==> src/rtl/seq_detect_pkg.sv <==
// Shared definitions for the serial pattern-detect run controller:
// FSM state encodings and default pattern geometry.
package seq_detect_pkg;

  typedef enum logic [1:0] {
    ST_IDLE    = 2'd0,
    ST_ARMED   = 2'd1,
    ST_DONE    = 2'd2,
    ST_TIMEOUT = 2'd3
  } state_e;

  localparam int         DEF_PAT_W   = 5;
  localparam logic [4:0] DEF_PATTERN = 5'b10010;
  localparam int         DEF_CNT_W   = 8;
  localparam int         DEF_WIN_W   = 16;

endpackage

==> src/rtl/seq_detect_ctrl_if.sv <==
// Serial bit-stream handshake between the input front end (master)
// and the detection controller (slave).
interface seq_detect_ctrl_if;
  logic din;
  logic din_valid;
  logic din_ready;

  modport master (output din, output din_valid, input din_ready);
  modport slave  (input din, input din_valid, output din_ready);
endinterface

==> src/rtl/seq_detect_ctrl_pattern_matcher.sv <==
// Moore-style serial pattern matcher: shift history plus saturating fill
// count; overlapping matches are allowed because history survives a match.
module pattern_matcher
  import seq_detect_pkg::*;
#(
  parameter int               PAT_W   = DEF_PAT_W,
  parameter logic [PAT_W-1:0] PATTERN = DEF_PATTERN
) (
  input  logic clk,
  input  logic reset_n,
  input  logic clr,
  input  logic shift_en,
  input  logic din,
  output logic match,
  output logic hit
);

  localparam int               FILL_W    = $clog2(PAT_W + 1);
  localparam logic [FILL_W-1:0] FILL_FULL = FILL_W'(PAT_W);

  logic [PAT_W-1:0]  hist_q, hist_d, hist_shift_s;
  logic [FILL_W-1:0] fill_q, fill_d, fill_inc_s;
  logic              match_q, match_d;

  // hit tells the controller whether shifting din now would complete the pattern
  always_comb begin
    hist_shift_s = {hist_q[PAT_W-2:0], din};
    if (fill_q == FILL_FULL) begin
      fill_inc_s = fill_q;
    end else begin
      fill_inc_s = fill_q + FILL_W'(1);
    end
    hit = (fill_inc_s == FILL_FULL) && (hist_shift_s == PATTERN);

    hist_d  = hist_q;
    fill_d  = fill_q;
    match_d = 1'b0;
    if (clr) begin
      hist_d = '0;
      fill_d = '0;
    end else if (shift_en) begin
      hist_d  = hist_shift_s;
      fill_d  = fill_inc_s;
      match_d = hit;
    end else begin
      hist_d = hist_q;
    end
  end

  // History, fill count and registered match pulse
  always_ff @(posedge clk or negedge reset_n) begin
    if (!reset_n) begin
      hist_q  <= '0;
      fill_q  <= '0;
      match_q <= 1'b0;
    end else begin
      hist_q  <= hist_d;
      fill_q  <= fill_d;
      match_q <= match_d;
    end
  end

  assign match = match_q;

endmodule

==> src/rtl/seq_detect_ctrl.sv <==
// Run controller: arms on start, counts detections against a threshold,
// bounds the run by an optional bit window, reports done/timeout until ack.
module seq_detect_ctrl
  import seq_detect_pkg::*;
#(
  parameter int               PAT_W   = DEF_PAT_W,
  parameter logic [PAT_W-1:0] PATTERN = DEF_PATTERN,
  parameter int               CNT_W   = DEF_CNT_W,
  parameter int               WIN_W   = DEF_WIN_W
) (
  input  logic               clk,
  input  logic               reset_n,
  seq_detect_ctrl_if.slave   s_if,
  input  logic               start,
  input  logic               abort,
  input  logic               ack,
  input  logic [CNT_W-1:0]   threshold,
  input  logic [WIN_W-1:0]   window,
  output logic               match,
  output logic [CNT_W-1:0]   match_count,
  output logic               done,
  output logic               timeout,
  output logic               busy,
  output logic [1:0]         state
);

  state_e             state_q, state_d;
  logic [CNT_W-1:0]   cnt_q, cnt_d, thr_q, thr_d, cnt_inc_s;
  logic [WIN_W-1:0]   bits_q, bits_d, win_q, win_d, bits_inc_s;
  logic               din_ready_q, din_ready_d;
  logic               done_q, done_d, timeout_q, timeout_d, busy_q, busy_d;
  logic               accept_s, clr_s, shift_en_s, hit_s;

  pattern_matcher #(
    .PAT_W   (PAT_W),
    .PATTERN (PATTERN)
  ) u_matcher (
    .clk      (clk),
    .reset_n  (reset_n),
    .clr      (clr_s),
    .shift_en (shift_en_s),
    .din      (s_if.din),
    .match    (match),
    .hit      (hit_s)
  );

  // Next-state, counters and latches; abort overrides everything else
  always_comb begin
    accept_s   = s_if.din_valid && din_ready_q;
    cnt_inc_s  = cnt_q + CNT_W'(1);
    bits_inc_s = bits_q + WIN_W'(1);
    state_d    = state_q;
    cnt_d      = cnt_q;
    bits_d     = bits_q;
    thr_d      = thr_q;
    win_d      = win_q;
    clr_s      = 1'b0;
    shift_en_s = 1'b0;
    if (abort) begin
      state_d = ST_IDLE;
      clr_s   = 1'b1;
    end else begin
      case (state_q)
        ST_IDLE: begin
          if (start) begin
            state_d = ST_ARMED;
            thr_d   = (threshold == CNT_W'(0)) ? CNT_W'(1) : threshold;
            win_d   = window;
            cnt_d   = '0;
            bits_d  = '0;
            clr_s   = 1'b1;
          end else begin
            state_d = ST_IDLE;
          end
        end
        ST_ARMED: begin
          if (accept_s) begin
            shift_en_s = 1'b1;
            bits_d     = bits_inc_s;
            if (hit_s) begin
              cnt_d = cnt_inc_s;
            end else begin
              cnt_d = cnt_q;
            end
            // Threshold completion outranks window exhaustion on the same bit
            if (hit_s && (cnt_inc_s >= thr_q)) begin
              state_d = ST_DONE;
            end else if ((win_q != WIN_W'(0)) && (bits_inc_s == win_q)) begin
              state_d = ST_TIMEOUT;
            end else begin
              state_d = ST_ARMED;
            end
          end else begin
            state_d = ST_ARMED;
          end
        end
        ST_DONE, ST_TIMEOUT: begin
          if (ack) begin
            state_d = ST_IDLE;
          end else begin
            state_d = state_q;
          end
        end
        default: begin
          state_d = ST_IDLE;
        end
      endcase
    end
    din_ready_d = (state_d == ST_ARMED);
    busy_d      = (state_d == ST_ARMED);
    done_d      = (state_d == ST_DONE);
    timeout_d   = (state_d == ST_TIMEOUT);
  end

  // FSM state, counters, latches and registered status outputs
  always_ff @(posedge clk or negedge reset_n) begin
    if (!reset_n) begin
      state_q     <= ST_IDLE;
      cnt_q       <= '0;
      bits_q      <= '0;
      thr_q       <= '0;
      win_q       <= '0;
      din_ready_q <= 1'b0;
      busy_q      <= 1'b0;
      done_q      <= 1'b0;
      timeout_q   <= 1'b0;
    end else begin
      state_q     <= state_d;
      cnt_q       <= cnt_d;
      bits_q      <= bits_d;
      thr_q       <= thr_d;
      win_q       <= win_d;
      din_ready_q <= din_ready_d;
      busy_q      <= busy_d;
      done_q      <= done_d;
      timeout_q   <= timeout_d;
    end
  end

  assign s_if.din_ready = din_ready_q;
  assign match_count    = cnt_q;
  assign done           = done_q;
  assign timeout        = timeout_q;
  assign busy           = busy_q;
  assign state          = state_q;

endmodule

==> src/flat_wrapper.sv <==
// flat-port wrapper written by rule: the top's interface ports become plain ports
module seq_detect_ctrl_flat import seq_detect_pkg::*;
#(
  parameter int               PAT_W   = DEF_PAT_W,
  parameter logic [PAT_W-1:0] PATTERN = DEF_PATTERN,
  parameter int               CNT_W   = DEF_CNT_W,
  parameter int               WIN_W   = DEF_WIN_W
)
  (clk, reset_n, start, abort, ack, threshold, window, match, match_count, done, timeout, busy, state, s_if_din, s_if_din_valid, s_if_din_ready);
  seq_detect_ctrl_if s_if_i ();
  input  logic clk;
  input  logic reset_n;
  input  logic start;
  input  logic abort;
  input  logic ack;
  input  logic [CNT_W-1:0] threshold;
  input  logic [WIN_W-1:0] window;
  output logic match;
  output logic [CNT_W-1:0] match_count;
  output logic done;
  output logic timeout;
  output logic busy;
  output logic [1:0] state;
  input wire logic [$bits(s_if_i.din)-1:0] s_if_din;
  input wire logic [$bits(s_if_i.din_valid)-1:0] s_if_din_valid;
  output wire logic [$bits(s_if_i.din_ready)-1:0] s_if_din_ready;
  assign s_if_i.din = s_if_din;
  assign s_if_i.din_valid = s_if_din_valid;
  assign s_if_din_ready = s_if_i.din_ready;
  seq_detect_ctrl #(.PAT_W(PAT_W), .PATTERN(PATTERN), .CNT_W(CNT_W), .WIN_W(WIN_W)) u_core (.clk(clk), .reset_n(reset_n), .s_if(s_if_i), .start(start), .abort(abort), .ack(ack), .threshold(threshold), .window(window), .match(match), .match_count(match_count), .done(done), .timeout(timeout), .busy(busy), .state(state));
endmodule
==> config.mk <==
export PLATFORM = asap7
export DESIGN_NAME = seq_detect_ctrl_flat
export DESIGN_NICKNAME = d
export VERILOG_FILES = /design/src/rtl/seq_detect_pkg.sv /design/src/rtl/seq_detect_ctrl_if.sv /design/src/rtl/seq_detect_ctrl_pattern_matcher.sv /design/src/rtl/seq_detect_ctrl.sv /design/src/flat_wrapper.sv
export SDC_FILE = /design/constraint.sdc
export NUM_CORES = 1
export LEC_CHECK = 0
export BUFFER_PORTS_ARGS = -buffer_cell BUFx2_ASAP7_75t_R
export CELL_PAD_IN_SITES_DETAIL_PLACEMENT = 0
export CELL_PAD_IN_SITES_GLOBAL_PLACEMENT = 1
export CORE_ASPECT_RATIO = 2
export CORE_MARGIN = 0.75
export CORE_UTILIZATION = 25
export CORNER = WC
export DETAILED_ROUTE_END_ITERATION = 16
export GPL_ROUTABILITY_DRIVEN = 0
export GPL_TIMING_DRIVEN = 0
export HOLD_SLACK_MARGIN = 5.0
export PLACE_DENSITY = 0.53
export SKIP_CTS_REPAIR_TIMING = 1
export SYNTH_ARGS = -nofsm -noshare
export SYNTH_HDL_FRONTEND = slang
export SYNTH_HIERARCHICAL = 1
export SYNTH_MINIMUM_KEEP_SIZE = 0
export SYNTH_SLANG_ARGS = --single-unit
export TNS_END_PERCENT = 50
==> constraint.sdc <==
# times in ps, capacitances in fF
create_clock -name clk -period 590 [get_ports clk]
set_clock_uncertainty 10 [all_clocks]
set_input_delay 59 -clock clk [delete_from_list [all_inputs] [get_ports clk]]
set_output_delay 59 -clock clk [all_outputs]
set_load 5 [all_outputs]
==> asap7_excerpts/config.mk <==
# Some lines of asap7/config.mk
# A value set with ?= is a default, which the design's own settings replace.
export DONT_USE_CELLS          = *x1p*_ASAP7* *xp*_ASAP7*
export DONT_USE_CELLS          += SDF* ICG*
export IO_PLACER_H             ?= M4
export IO_PLACER_V             ?= M5
export PLACE_DENSITY ?= 0.60
export MIN_ROUTING_LAYER       ?= M2
export MIN_CLK_ROUTING_LAYER   ?= M4
export MAX_ROUTING_LAYER       ?= M7
==> asap7_excerpts/tech.lef <==
# Some lines of asap7/lef/asap7_tech_1x_201209.lef
LAYER M1
  TYPE ROUTING ;
  DIRECTION VERTICAL ;
  PITCH 0.036 ;
  WIDTH 0.018 ;
END M1
LAYER M2
  TYPE ROUTING ;
  DIRECTION HORIZONTAL ;
  WIDTH 0.018 ;
  PITCH 0.045 0.036 ;
END M2
LAYER M3
  TYPE ROUTING ;
  DIRECTION VERTICAL ;
  PITCH 0.036 ;
  WIDTH 0.018 ;
END M3
LAYER M4
  TYPE ROUTING ;
  DIRECTION HORIZONTAL ;
  PITCH 0.048 ;
  WIDTH 0.024 ;
END M4
LAYER M5
  TYPE ROUTING ;
  DIRECTION VERTICAL ;
  PITCH 0.048 ;
  WIDTH 0.024 ;
END M5
LAYER M6
  TYPE ROUTING ;
  DIRECTION HORIZONTAL ;
  PITCH 0.064 ;
  WIDTH 0.032 ;
END M6
LAYER M7
  TYPE ROUTING ;
  DIRECTION VERTICAL ;
  PITCH 0.064 ;
  WIDTH 0.032 ;
  TYPE ROUTING ;
  DIRECTION VERTICAL ;
END M7
# Some lines of asap7/lef/asap7sc7p5t_28_R_1x_220121a.lef
SITE asap7sc7p5t
  CLASS CORE ;
  SIZE 0.054 BY 0.270 ;
END asap7sc7p5t
==> asap7_excerpts/setRC.tcl <==
# Some lines of asap7/setRC.tcl
# kohm/um and fF/um, for estimates until the routed wires are extracted.
set_layer_rc -layer M2 -resistance 4.62311E-02 -capacitance 1.84542E-01
set_layer_rc -layer M3 -resistance 3.63251E-02 -capacitance 1.53955E-01
set_layer_rc -layer M4 -resistance 2.03083E-02 -capacitance 1.89434E-01
set_layer_rc -layer M5 -resistance 1.93005E-02 -capacitance 1.71593E-01
set_layer_rc -layer M6 -resistance 1.18619E-02 -capacitance 1.76146E-01
set_layer_rc -layer M7 -resistance 1.25311E-02 -capacitance 1.47030E-01
set_wire_rc -signal -resistance 3.23151E-02 -capacitance 1.73323E-01
set_wire_rc -clock -resistance 5.13971E-02 -capacitance 1.44549E-01
==> asap7_excerpts/cells.lib <==
/* An excerpt, not the whole library; the values are those that the flow read. It holds, for a
   selection of cell families, the type with the most total area after synthesis of the first run.
   It also covers part of the worst setup path after synthesis of the first run. Delay tables are
   given for some arcs of that path. Of an arc's conditions, only those that set its delay on the
   path are kept. The other tables are samples, cut to their first index points. Units and nominal
   conditions, the same in each file, are given once. Everything else is left out. */
/* asap7/lib/NLDM/asap7sc7p5t_AO_RVT_SS_nldm_211120.lib.gz */
library (asap7sc7p5t_AO_RVT_SS_nldm_211120) {
  delay_model : table_lookup;
  capacitive_load_unit (1,ff);
  leakage_power_unit : "1pW";
  time_unit : "1ps";
  voltage_unit : "1V";
  nom_temperature : 100;
  nom_voltage : 0.63;
  operating_conditions (PVT_0P63V_100C) {
    process : 1;
    temperature : 100;
    voltage : 0.63;
  }
  cell (AO21x1_ASAP7_75t_R) {
    area : 0.08748;
    leakage_power () {
      value : 1595.57;
    }
    pin (Y) {
      direction : output;
      function : "(A1 * A2) + (B)";
    }
    pin (A1) {
      direction : input;
      capacitance : 0.514506;
    }
    pin (A2) {
      direction : input;
      capacitance : 0.528252;
    }
    pin (B) {
      direction : input;
      capacitance : 0.529141;
    }
  }
}
/* asap7/lib/NLDM/asap7sc7p5t_INVBUF_RVT_SS_nldm_220122.lib.gz */
library (asap7sc7p5t_INVBUF_RVT_SS_nldm_211120) {
  lu_table_template (delay_template_7x7_x1) {
    variable_1 : input_net_transition;
    variable_2 : total_output_net_capacitance;
  }
  cell (BUFx3_ASAP7_75t_R) {
    area : 0.08748;
    pin (Y) {
      direction : output;
      function : "A";
      timing () {
        related_pin : "A";
        timing_sense : positive_unate;
        timing_type : combinational;
        cell_fall (delay_template_7x7_x1) {
          index_1 ("5, 10, 20, 40, 80, 160, 320");
          index_2 ("1.44, 2.88, 5.76, 11.52, 23.04, 46.08, 92.16");
          values ( \
            "24.8193, 28.1881, 33.8516, 43.8214, 62.7618, 100.097, 174.548", \
            "26.432, 29.8185, 35.4588, 45.4512, 64.3912, 101.754, 176.216", \
            "30.0864, 33.4763, 39.1304, 49.1311, 68.0859, 105.434, 179.877", \
            "37.0392, 40.4033, 46.0787, 56.0753, 74.8951, 112.239, 186.67", \
            "47.6339, 51.3206, 57.2445, 67.4644, 86.3942, 123.388, 197.774", \
            "61.529, 65.5229, 72.0153, 82.5057, 101.724, 138.992, 212.794", \
            "79.2514, 83.8899, 91.0093, 102.165, 121.673, 158.937, 233.361" \
          );
        }
      }
    }
    pin (A) {
      direction : input;
      capacitance : 0.587707;
    }
  }
}
/* asap7/lib/NLDM/asap7sc7p5t_OA_RVT_SS_nldm_211120.lib.gz */
library (asap7sc7p5t_OA_RVT_SS_nldm_211120) {
  lu_table_template (delay_template_7x7_x1) {
    variable_1 : input_net_transition;
    variable_2 : total_output_net_capacitance;
  }
  cell (OA21x2_ASAP7_75t_R) {
    area : 0.10206;
    leakage_power () {
      value : 2495.68;
    }
    pin (Y) {
      direction : output;
      function : "(A1 * B) + (A2 * B)";
    }
    pin (A1) {
      direction : input;
      capacitance : 0.513005;
    }
    pin (A2) {
      direction : input;
      capacitance : 0.542924;
    }
    pin (B) {
      direction : input;
      capacitance : 0.531608;
    }
  }
  cell (OA22x2_ASAP7_75t_R) {
    area : 0.1458;
    pin (Y) {
      direction : output;
      function : "(A1 * B1) + (A1 * B2) + (A2 * B1) + (A2 * B2)";
      timing () {
        related_pin : "B2";
        timing_sense : positive_unate;
        timing_type : combinational;
        when : "(A1 * !A2 * !B1)";
        cell_fall (delay_template_7x7_x1) {
          index_1 ("5, 10, 20, 40, 80, 160, 320");
          index_2 ("1.44, 2.88, 5.76, 11.52, 23.04, 46.08, 92.16");
          values ( \
            "39.5447, 45.1788, 54.2457, 69.7489, 98.4056, 154.472, 266.057", \
            "40.8698, 46.5044, 55.5715, 71.0617, 99.7348, 155.799, 267.391", \
            "43.7361, 49.3645, 58.4495, 73.9437, 102.62, 158.677, 270.262", \
            "50.3226, 55.7934, 64.8847, 80.392, 109.175, 165.122, 276.716", \
            "61.493, 67.2732, 76.4221, 92.0613, 120.766, 176.845, 288.433", \
            "77.122, 83.2988, 92.8243, 108.933, 137.984, 194.13, 305.608", \
            "98.1357, 104.947, 115.264, 131.803, 161.098, 217.385, 329.131" \
          );
        }
      }
    }
    pin (A1) {
      direction : input;
      capacitance : 0.505509;
    }
    pin (A2) {
      direction : input;
      capacitance : 0.543659;
    }
    pin (B1) {
      direction : input;
      capacitance : 0.46075;
    }
    pin (B2) {
      direction : input;
      capacitance : 0.51334;
    }
  }
}
/* asap7/lib/NLDM/asap7sc7p5t_SEQ_RVT_SS_nldm_220123.lib */
library (asap7sc7p5t_SEQ_RVT_SS_nldm_220123) {
  power_lut_template (passive_power_template_7x1) {
    variable_1 : input_transition_time;
  }
  cell (DFFASRHQNx1_ASAP7_75t_R) {
    area : 0.37908;
    leakage_power () {
      value : 4004.39;
    }
    pin (QN) {
      direction : output;
      function : "IQN";
    }
    pin (CLK) {
      direction : input;
      capacitance : 0.433982;
      internal_power () {
        when : "(!D * !RESETN * !SETN * !QN)";
        rise_power (passive_power_template_7x1) {
          index_1 ("5, 10, 20");
          values ( \
            "0.212268, 0.210696, 0.208206" \
          );
        }
      }
    }
    pin (D) {
      direction : input;
      capacitance : 0.527811;
    }
    pin (RESETN) {
      direction : input;
      capacitance : 0.704025;
    }
    pin (SETN) {
      direction : input;
      capacitance : 1.02641;
    }
    ff (IQN,IQNN) {
      clear : "!SETN";
      clocked_on : "CLK";
      next_state : "!D";
      preset : "!RESETN";
    }
  }
}
/* asap7/lib/NLDM/asap7sc7p5t_SIMPLE_RVT_SS_nldm_211120.lib.gz */
library (asap7sc7p5t_SIMPLE_RVT_SS_nldm_211120) {
  lu_table_template (delay_template_7x7_x1) {
    variable_1 : input_net_transition;
    variable_2 : total_output_net_capacitance;
  }
  cell (OR3x1_ASAP7_75t_R) {
    area : 0.08748;
    pin (Y) {
      direction : output;
      function : "(A) + (B) + (C)";
      timing () {
        related_pin : "C";
        timing_sense : positive_unate;
        timing_type : combinational;
        cell_fall (delay_template_7x7_x1) {
          index_1 ("5, 10, 20, 40, 80, 160, 320");
          index_2 ("0.72, 1.44, 2.88, 5.76, 11.52, 23.04, 46.08");
          values ( \
            "43.1336, 48.6578, 57.6897, 73.1781, 101.795, 157.706, 269.092", \
            "44.2832, 49.8127, 58.8612, 74.3498, 102.966, 158.86, 270.26", \
            "46.2898, 51.8108, 60.8392, 76.32, 104.954, 160.882, 272.265", \
            "49.9615, 55.4759, 64.4735, 79.9924, 108.598, 164.506, 275.89", \
            "55.8616, 61.5917, 70.8082, 86.4769, 115.17, 171.063, 282.463", \
            "63.9555, 70.0792, 79.7669, 95.8531, 124.937, 181.136, 292.48", \
            "75.9836, 82.5547, 92.858, 109.67, 139.301, 195.703, 307.468" \
          );
        }
      }
    }
    pin (A) {
      direction : input;
      capacitance : 0.549179;
    }
    pin (B) {
      direction : input;
      capacitance : 0.510903;
    }
    pin (C) {
      direction : input;
      capacitance : 0.511424;
    }
  }
  cell (XNOR2x2_ASAP7_75t_R) {
    area : 0.16038;
    leakage_power () {
      value : 3279.96;
    }
    pin (Y) {
      direction : output;
      function : "(A * B) + (!A * !B)";
    }
    pin (A) {
      direction : input;
      capacitance : 0.902191;
    }
    pin (B) {
      direction : input;
      capacitance : 0.858791;
    }
  }
}
; Use of the excerpt's cells after synthesis of the first run
[synth_cell_usage]
columns = lib_cell, count, area_um2
row1 = DFFASRHQNx1, 61, 23.124
row2 = AO21x1, 48, 4.199
row3 = XNOR2x2, 17, 2.726
row4 = OA21x2, 23, 2.347
row5 = OR3x1, 20, 1.750
row6 = OA22x2, 3, 0.437
row7 = BUFx3, 2, 0.175
row8 = types not in the excerpt (34), 226, 21.476
row9 = total, 400, 56.235

; Cell delays on the worst setup path before layout of the first run
; No wires, ideal clock.
[synth_path_start]
path_type = register -> register
launch_clock_arrival_ps = 0.0
[synth_path_arcs]
columns = lib_cell, pins, edge_in_out, in_slew_ps, fanout, load_cap_fF, cell_delay_ps, out_arrival_ps
row1 = DFFASRHQNx1, CLK to QN, rise to fall, 0.0, 6, 3.40, 105.8, 105.8
row2 = OR5x1, C to Y, fall to fall, 65.0, 1, 0.59, 76.3, 182.0
row3 = BUFx3, A to Y, fall to fall, 25.1, 9, 6.44, 42.1, 224.1
row4 = OR3x1, C to Y, fall to fall, 28.7, 3, 1.52, 53.9, 278.0
row5 = OA22x2, B2 to Y, fall to fall, 27.5, 1, 0.37, 42.1, 320.1
row6 = OA211x2, C to Y, fall to fall, 14.4, 1, 0.45, 54.0, 374.1
row7 = AO221x1, C to Y, fall to fall, 19.4, 3, 3.14, 63.9, 438.0
row8 = OAI21x1, A2 to Y, fall to rise, 42.5, 3, 2.12, 33.3, 471.3
row9 = AND4x2, B to Y, rise to rise, 45.7, 1, 0.53, 54.8, 526.1
[synth_capture]
arrival_time_ps = 526.1
required_time_ps = 544.0
slack_ps = 17.9

==> results.toml, run 1 <==
[clocking]
clockBufferDepth = 2
clk-insertion-delay-late_ps = 95
htreeDepth = 3
cts_tree = "done"
cts_buffers = 9
clock_sinks = 61
cts_root_buffer = "BUFx4"
clk_pin_slew_ps = 34

[floorplan]
coreArea_sq_um = 223
dieArea_sq_um = 275
initial_core_util_pct = 25.2
fp-row-count = 78
ios = 46
die_x_um = 12.1
die_h_um = 22.7

[min_path]
hold_class = "in2async"

[route]
first_pass_iters = 4
drtIter0Drc = 101
wire_per_inst_um = 1.85
route.detailed.drc = 0
vias_per_cell = 5.85
drt-total-wl_um = 1400
postRouteAntennaNets = 0
vias = 4419

[timing]
setup_violations = 3
finalCriticalPeriod_ps = 595
setup_ws_ps = -5.30
rsz0062_at_grt = "true"
slew_headroom_pct = 63.3
timing_hold_violations_final = 0
worst_pin_slew_ps = 118
post-route-period-util_pct = 101
slew_viol_final = 0
fmax_mhz = 1680
worst_hold_slack_ps = 10.6
fin_setup_tns_ps = -13.6

[outcome]
violations = "negative setup slack"
outcome = "complete, but fails checks"

[layout]
diodes = 0
syn_to_final_growth_pct = 33.2
nNetsFinal = 626
layout-drive-gt1-share_pct = 42.4
finalCoreUtilization_pct = 33.6
layout_commonest_cell = "BUFx2"
final_cell_mix = "141 x BUFx2, 61 x DFFASRHQNx1, 61 x TIEHIx1"

[global_routing]
grt-ovfl-total = 0
grt_max_degree = 26
grt_pass1_wl_um = 2110
first_global_vias = 3907
grt_use_total_pct = 6.34

[pwr]
intPower_w = 0.000195
netSwitchingFraction_pct = 34.1
clkPwrFrac_pct = 26.1
p_comb_share_pct = 37.8
power_w = 0.000297
ir_drop_v = 0.00133
power_density_mw_per_mm2 = 3960
p_leak_nw = 770
p_sw_w = 0.000101
seq_power_share_pct = 36.1

[critical_path]
crit_family = "simple AND/OR/NAND/NOR gates"
crit_path_cell_trace = "BUFx6f -> OR5x2 -> BUFx6f -> OR2x6 -> OR3x1 -> AO32x1 -> OR5x1 -> OA21x2 -> AOI22x1"
start_kind = "register"
crit_fanout = 7
end_kind = "register"
cp_slowest_cell = "OR5x2"
crit_required_ps = 641
cp_common_cell = "BUFx6f"
crit_buf_inv = 2
crit_type = "reg2reg"
cp_slowest_stage_delay_ps = 104
arrival_ps = 646

[synth]
synth_cells = 400
ys_warn_count = 34
ys_seq_area_share_pct = 41.1
synth.distinct_cells = 41
yosys_register_bits = 61
synth.cell_area_sq_um = 56.2
avgSynthCellArea_sq_um = 0.141

[placed_design]
port-buffer-count = 45
pre_cts_ws_ps = -32.9
dp.final_hpwl_um = 1080

[job]
maxCapViolCount = 0
==> area by class of cell <==
type | instances | area (sq um)
flip-flops and latches | 61 | 23.1
tie cells | 61 | 2.67
repair buffers | 126 | 9.74
inverters | 38 | 1.74
fillers | 1149 | 148
well taps | 156 | 4.55
clock buffers | 13 | 1.60
clock inverters | 2 | 0.160
plain buffers | 27 | 2.36
multi-input cells | 271 | 28.9
==> cell families (layout without fill, tap and decap cells) <==
kind of cell,Yosys count,after routing,synth area share [%]
AND/OR/NAND/NOR,127,127,22.0
AO/OA/AOI/OAI,119,119,22.2
buffers and inverters,66,206,7.29
flip-flops,61,61,41.1
XOR/XNOR,25,25,7.16
other,2,61,0.156
==> registers in the layout (all words and copies together) (netlist names), 2 cells and up <==
signal,count
u_core/win_q,16
u_core/state,2
u_core/thr_q,8
u_core/u_matcher/fill_q,3
u_core/bits_q,16
u_core/u_matcher/hist_q,4
u_core/match_count,8
==> final timing paths <==
check                                 start          endpoint  slack (ps)  cells after the start
min                                 reset_n   u_core/thr_q[3]          11                      4
min reg2reg                 u_core/thr_q[0]   u_core/thr_q[0]          87                      1
max in group asynchronous           reset_n  u_core/bits_q[9]         482                      5
max reg2reg                u_core/bits_q[0]       u_core/done          -5                      9
max                        u_core/bits_q[0]       u_core/done          -5                      9
min in group clk               threshold[1]   u_core/thr_q[1]          12                      3
==> Yosys cell counts (all sizes together) <==
cell type | instances | area (sq um)
XOR2 | 7 | 1.12
AND4 | 7 | 0.729
AOI22 | 1 | 0.146
BUF | 28 | 2.36
XNOR2 | 18 | 2.90
OR3 | 20 | 1.75
AND2 | 7 | 0.612
OA22 | 3 | 0.437
AND3 | 8 | 0.700
AND5 | 5 | 0.758
NOR3 | 2 | 0.321
NAND2 | 25 | 2.25
AOI21 | 3 | 0.350
NAND3 | 2 | 0.321
DFFASRHQN | 61 | 23.1
AO221 | 3 | 0.437
AO22 | 1 | 0.131
OAI22 | 1 | 0.146
AO21 | 48 | 4.20
OA211 | 11 | 1.28
OA21 | 23 | 2.35
INV | 38 | 1.74
OR2 | 8 | 0.787
NOR2 | 26 | 2.27
AOI211 | 2 | 0.350
OR4 | 10 | 1.05
OAI21 | 14 | 1.63
TIEHI | 2 | 0.0875
OR5 | 7 | 0.846
AO32 | 9 | 1.05
==> tightest hold or removal path: cells and delay by family <==
kind / cells / cell delay, ps
buffers and inverters: 4 / 97
==> power by group through the flow <==
stage,clock [W],combinational (W),sequential (W)
2_1_floorplan,0,0.0000845,0.000106
3_3_place_gp,0,0.0000963,0.000111
3_5_place_dp,0,0.0000981,0.000111
4_1_cts,0.0000795,0.0000986,0.000109
5_1_grt,0.0000827,0.000118,0.000109
6_report,0.0000775,0.000112,0.000107
==> metrics by stage <==
stage / instances / cell area, sq um
floorplan: 459 / 58.8
global placement: 660 / 66.6
detailed placement: 662 / 67.3
CTS: 677 / 69.1
global route: 755 / 74.9
finish: 755 / 74.9
==> routing by layer <==
metal / GRT usage [%] / vias to the layer above / wire length, um
M7: 0 / - / 0
M6: 0 / 0 / 0
M5: 2.58 / 0 / 41
M4: 1.73 / 46 / 55
M3: 15.2 / 148 / 850
M2: 11.0 / 2500 / 453
M1: - / 1725 / -
Power figures use the tool's default switching activity.
==> run 2, diff against run 1 <==
- PLACE_DENSITY: 0.53 -> not set
- PLACE_DENSITY_LB_ADDON: not set -> 0.25
- SETUP_SLACK_MARGIN: not set -> 5.0
==> results.toml, run 2 (synthesis gave the netlist of run 1 again) <==
[outcome]
outcome = "complete, but fails checks"
violations = "negative setup slack"

[global_routing]
first_global_vias = 3986
grt-ovfl-total = 0
grt_max_degree = 26
grt_use_total_pct = 6.32
grt_pass1_wl_um = 2120

[route]
m2_length_um = 429
postRouteAntennaNets = 0
maxUsedRoutingLayer = "M5"
route.detailed.drc = 0
wl_m4_um = 65
wl_m3_um = 841
drt-total-wl_um = 1380
drtIter0Drc = 79
wire_per_inst_um = 1.86
vias_per_cell = 5.90
first_pass_iters = 3
vias = 4387

[floorplan]
die_h_um = 22.7
ios = 46
dieArea_sq_um = 275
fp-row-count = 78
die_x_um = 12.1
initial_core_util_pct = 25.2
coreArea_sq_um = 223

[timing]
fmax_mhz = 1670
fin_setup_tns_ps = -11.2
timing_hold_violations_final = 0
finalCriticalPeriod_ps = 599
setup_violations = 2
post-route-period-util_pct = 102
rsz0062_at_grt = "true"
setup_ws_ps = -8.95
slew_viol_final = 0
worst_pin_slew_ps = 120
slew_headroom_pct = 62.6

[layout]
layout-drive-gt1-share_pct = 41.2
syn_to_final_growth_pct = 31.5
diodes = 0
layout_commonest_cell = "BUFx2"
final_cell_mix = "130 x BUFx2, 61 x DFFASRHQNx1, 61 x TIEHIx1"
finalInstanceArea_sq_um = 74.0
fill_cells = 1175
nNetsFinal = 613
instances_no_fill = 743
finalCoreUtilization_pct = 33.2
largest_registers = "u_core/bits_q (16), u_core/win_q (16)"

[critical_path]
r2r-end = "u_core/busy"
cp_common_cell = "BUFx6f"
end_kind = "register"
cp_slowest_cell = "DFFASRHQNx1"
start_kind = "register"
r2r_slack_ps = -9
cp_slowest_stage_delay_ps = 96
arrival_ps = 657
crit_required_ps = 648
crit_fanout = 10
r2r-start = "u_core/bits_q[0]"
crit_path_cell_trace = "BUFx6f -> OR5x2 -> BUFx6f -> OR3x1 -> AND5x1 -> AOI21x1 -> AO221x1 -> OA21x2 -> AND4x2"
crit_type = "reg2reg"
worstRegToRegCells = 9

[pwr]
power_density_mw_per_mm2 = 3920
ir_drop_v = 0.00150
power_w = 0.000290
p_leak_nw = 744

[clocking]
clk-insertion-delay-late_ps = 96
clock_sinks = 61
clk_pin_slew_ps = 35
clockBufferDepth = 2
cts_tree = "done"
htreeDepth = 3
cts_buffers = 9
cts_root_buffer = "BUFx4"

[min_path]
hold_class = "in2async"

[placed_design]
dp.final_hpwl_um = 1070
port-buffer-count = 45
placedCellCount = 662
dpl-instance-area_sq_um = 67.2

[job]
maxCapViolCount = 0
## run 2: layout make-up
| cell class | instances | area (sq um) | share of cell area [%] |
|---|---|---|---|
| Tap cell | 156 | 4.55 | 6.15 |
| Timing Repair Buffer | 112 | 8.62 | 11.6 |
| Multi-Input combinational cell | 271 | 28.9 | 39.1 |
| Tie cell | 61 | 2.67 | 3.61 |
| Buffer | 28 | 2.46 | 3.33 |
| Clock inverter | 6 | 0.744 | 1.01 |
| Inverter | 38 | 1.74 | 2.35 |
| Sequential cell | 61 | 23.1 | 31.3 |
| Clock buffer | 10 | 1.12 | 1.52 |
## run 2: critical path, delay by kind of cell, from the launching register on
kind | cells | cell delay (ps)
AO/OA/AOI/OAI | 3 | 111
buffers and inverters | 2 | 87
flip-flops | 1 | 96
AND/OR/NAND/NOR | 4 | 264
## run 2: how the worst max path moves through the flow
stage                          startpoint           to  slack [ps]  depth (start not counted)
floorplan           u_core/match_count[2]  u_core/busy          18                          8
global placement    u_core/match_count[1]  u_core/busy         -31                          8
CTS                 u_core/match_count[1]  u_core/busy         -35                          8
global route             u_core/bits_q[0]  u_core/busy         -25                          9
detailed placement  u_core/match_count[1]  u_core/busy         -29                          8
finish                   u_core/bits_q[0]  u_core/busy          -9                          9
## run 2: per-layer routing
layer	vias up	GRT usage, %
M2	2485	10.8
M6	0	0
M1	1700	-
M3	151	15.3
M4	51	1.66
M7	-	0
M5	0	2.60
## run 2: power by group
group / internal [W] / leakage (nW) / switching [W]
registers: 0.0000889 / 127 / 0.0000188
logic: 0.0000641 / 589 / 0.0000451
clock network: 0.0000313 / 27.7 / 0.0000413
## run 2: through the flow
stage | hold slack, ps | setup slack [ps]
final | 11.5 | -8.95
after global routing | 4.62 | -24.7
after CTS | -51.9 | -35.0
after detailed placement | 63.1 | -28.9
after global placement | 81.6 | -31.2
after floorplan | 20.8 | 17.9
==> run 3, diff against run 2 <==
- CTS_CLUSTER_SIZE: not set -> 14
- SYNTH_HIERARCHICAL: 1 -> not set
- SYNTH_MINIMUM_KEEP_SIZE: 0 -> not set
==> results.toml, run 3 <==
[outcome]
outcome = "complete, but fails checks"
violations = "negative setup slack"

[route]
postRouteAntennaNets = 0
first_pass_iters = 4
route.detailed.drc = 0
drtIter0Drc = 89
vias_per_cell = 5.89
wire_per_inst_um = 1.93
vias = 4388
drt-total-wl_um = 1440

[floorplan]
fp-row-count = 78
die_x_um = 12.1
dieArea_sq_um = 274
die_h_um = 22.7
coreArea_sq_um = 223
ios = 46
initial_core_util_pct = 25.2

[critical_path]
cp_common_cell = "BUFx6f"
crit_required_ps = 645
crit_type = "reg2reg"
crit_fanout = 6
crit_buf_inv = 3
crit_family = "simple AND/OR/NAND/NOR gates"
cp_slowest_stage_delay_ps = 98
crit_path_cell_trace = "BUFx6f -> OR5x1 -> BUFx6f -> OR3x2 -> OA211x2 -> INVx1 -> AND5x2 -> AND4x1 -> AO221x2 -> AND3x2"
start_kind = "register"
end_kind = "register"
cp_slowest_cell = "OR5x1"
arrival_ps = 702

[clocking]
cts_root_buffer = "BUFx4"
clk-insertion-delay-late_ps = 96
clock_sinks = 61
cts_buffers = 9
clockBufferDepth = 2
clk_pin_slew_ps = 31
cts_tree = "done"
htreeDepth = 3

[min_path]
hold_class = "in2reg"

[job]
maxCapViolCount = 0

[synth]
synth_top_flop_cell = "DFFASRHQNx1"
synth_cells = 412
yosys_register_bits = 61
synth.distinct_cells = 38
synth_common_cells = "61 x DFFASRHQNx1, 47 x AO21x1, 47 x INVx1, 33 x BUFx2, 28 x AND3x1"
ys_warn_count = 1
async_flop_share_pct = 100
yosysMostFrequentCell = "DFFASRHQNx1"
yosysTopAreaCell = "DFFASRHQNx1"
avgSynthCellArea_sq_um = 0.136
synth_area_leaders = "DFFASRHQNx1 41%, AO21x1 7.3%, XNOR2x2 4.6%, AND3x1 4.4%, BUFx2 4.3%"
yosysTopAreaCellShare_pct = 41.2
synth.cell_area_sq_um = 56.1
ys_seq_area_share_pct = 41.2

[global_routing]
first_global_vias = 4021
grt_use_total_pct = 6.49
grt_pass1_wl_um = 2140
grt_max_degree = 28
grt-ovfl-total = 0

[placed_design]
pre_cts_ws_ps = -81.5
placedCellCount = 674
dp.final_hpwl_um = 1110
port-buffer-count = 44

[layout]
fill_cells = 1113
multi_input_area_sq_um = 28.4
final_cell_mix = "130 x BUFx2, 61 x DFFASRHQNx1, 61 x TIEHIx1"
nNetsFinal = 615
seq_area_sq_um = 23.1
layout-drive-gt1-share_pct = 38.4
diodes = 0
largest_registers = "u_core.bits_q (16), u_core.win_q (16)"
syn_to_final_growth_pct = 30.8
instances_no_fill = 745
layout_commonest_cell = "BUFx2"

[pwr]
ir_drop_v = 0.00126
p_comb_share_pct = 34.6
netSwitchingFraction_pct = 33.8
power_w = 0.000278
power_density_mw_per_mm2 = 3790
p_sw_w = 0.0000939
intPower_w = 0.000183
p_leak_nw = 748
clkPwrFrac_pct = 30.0
seq_power_share_pct = 35.4

[timing]
timing_hold_violations_final = 0
worst_pin_slew_ps = 127
rsz0062_at_grt = "true"
worst_hold_slack_ps = 11.3
finalCriticalPeriod_ps = 648
fin_setup_tns_ps = -214
setup_violations = 4
post-route-period-util_pct = 110
setup_ws_ps = -57.6
slew_viol_final = 0
slew_headroom_pct = 60.3
fmax_mhz = 1540
[run 3: cell count changes after synthesis, sizes merged, moves of 4 or more]
cell / before / now
XOR2: 7 / 3
NOR2: 26 / 18
OR3: 20 / 16
OA21: 23 / 19
AND3: 8 / 30
OR5: 7 / 3
INV: 38 / 47
BUF: 28 / 35
[run 3: worst paths after layout]
path,start,endpoint,slack [ps],cells after the start
setup / recovery,u_core.bits_q[0],u_core.timeout,-58,10
hold / removal,threshold[0],u_core.thr_q[0],11,4
setup reg to reg,u_core.bits_q[0],u_core.timeout,-58,10
hold reg to reg,u_core.bits_q[2],u_core.bits_q[2],89,1
max in group asynchronous,reset_n,u_core.match_count[6],491,4
min in group asynchronous,reset_n,u_core.u_matcher.fill_q[1],21,4
[run 3: power groups by stage]
stage                logic, W  clock network [W]  registers (W)
floorplan           0.0000735                  0      0.0000970
global placement    0.0000861                  0       0.000101
detailed placement  0.0000877                  0       0.000101
CTS                 0.0000880          0.0000858      0.0000991
global route         0.000101          0.0000887      0.0000995
finish              0.0000962          0.0000834      0.0000984
[run 3: worst min-delay path, cell delays in order]
cell and delay (ps):
BUFx2 23, INVx1 10, AND3x1 35, AOI21x1 13
[run 3: cell families (layout without fill, tap and decap cells)]
group                    after synthesis  after routing  synth area share (%)
other                                  1             61                0.0780
adder cells (fa/ha/maj)                2              2                 0.468
AND/OR/NAND/NOR                      130            130                  21.6
buffers and inverters                 82            199                  8.47
flip-flops                            61             61                  41.2
XOR/XNOR                              19             19                  5.43
AO/OA/AOI/OAI                        117            117                  22.7
[run 3: final cells by class]
class	count	share of cell area, %
Buffer	35	3.87
Inverter	47	2.80
Clock buffer	15	2.56
Sequential cell	61	31.5
Multi-Input combinational cell	268	38.6
Clock inverter	1	0.119
Tie cell	61	3.63
Tap cell	156	6.20
Timing Repair Buffer	101	10.7
[run 3: routing by layer]
layer	wire length, um	part of all wire, %	global-route usage, %
M4	53	3.7	1.76
M3	885	62	16.5
M5	46	3.2	2.29
M6	0	0	0
M7	0	0	0
M2	450	31	10.4
[run 3: through the flow]
stage / util, % / instance area [sq um]
floorplan: - / 58.7
global placement: 29.8 / 66.5
detailed placement: 30.1 / 67.1
CTS: 31.0 / 69.1
global route: 32.9 / 73.4
finish: 32.9 / 73.4
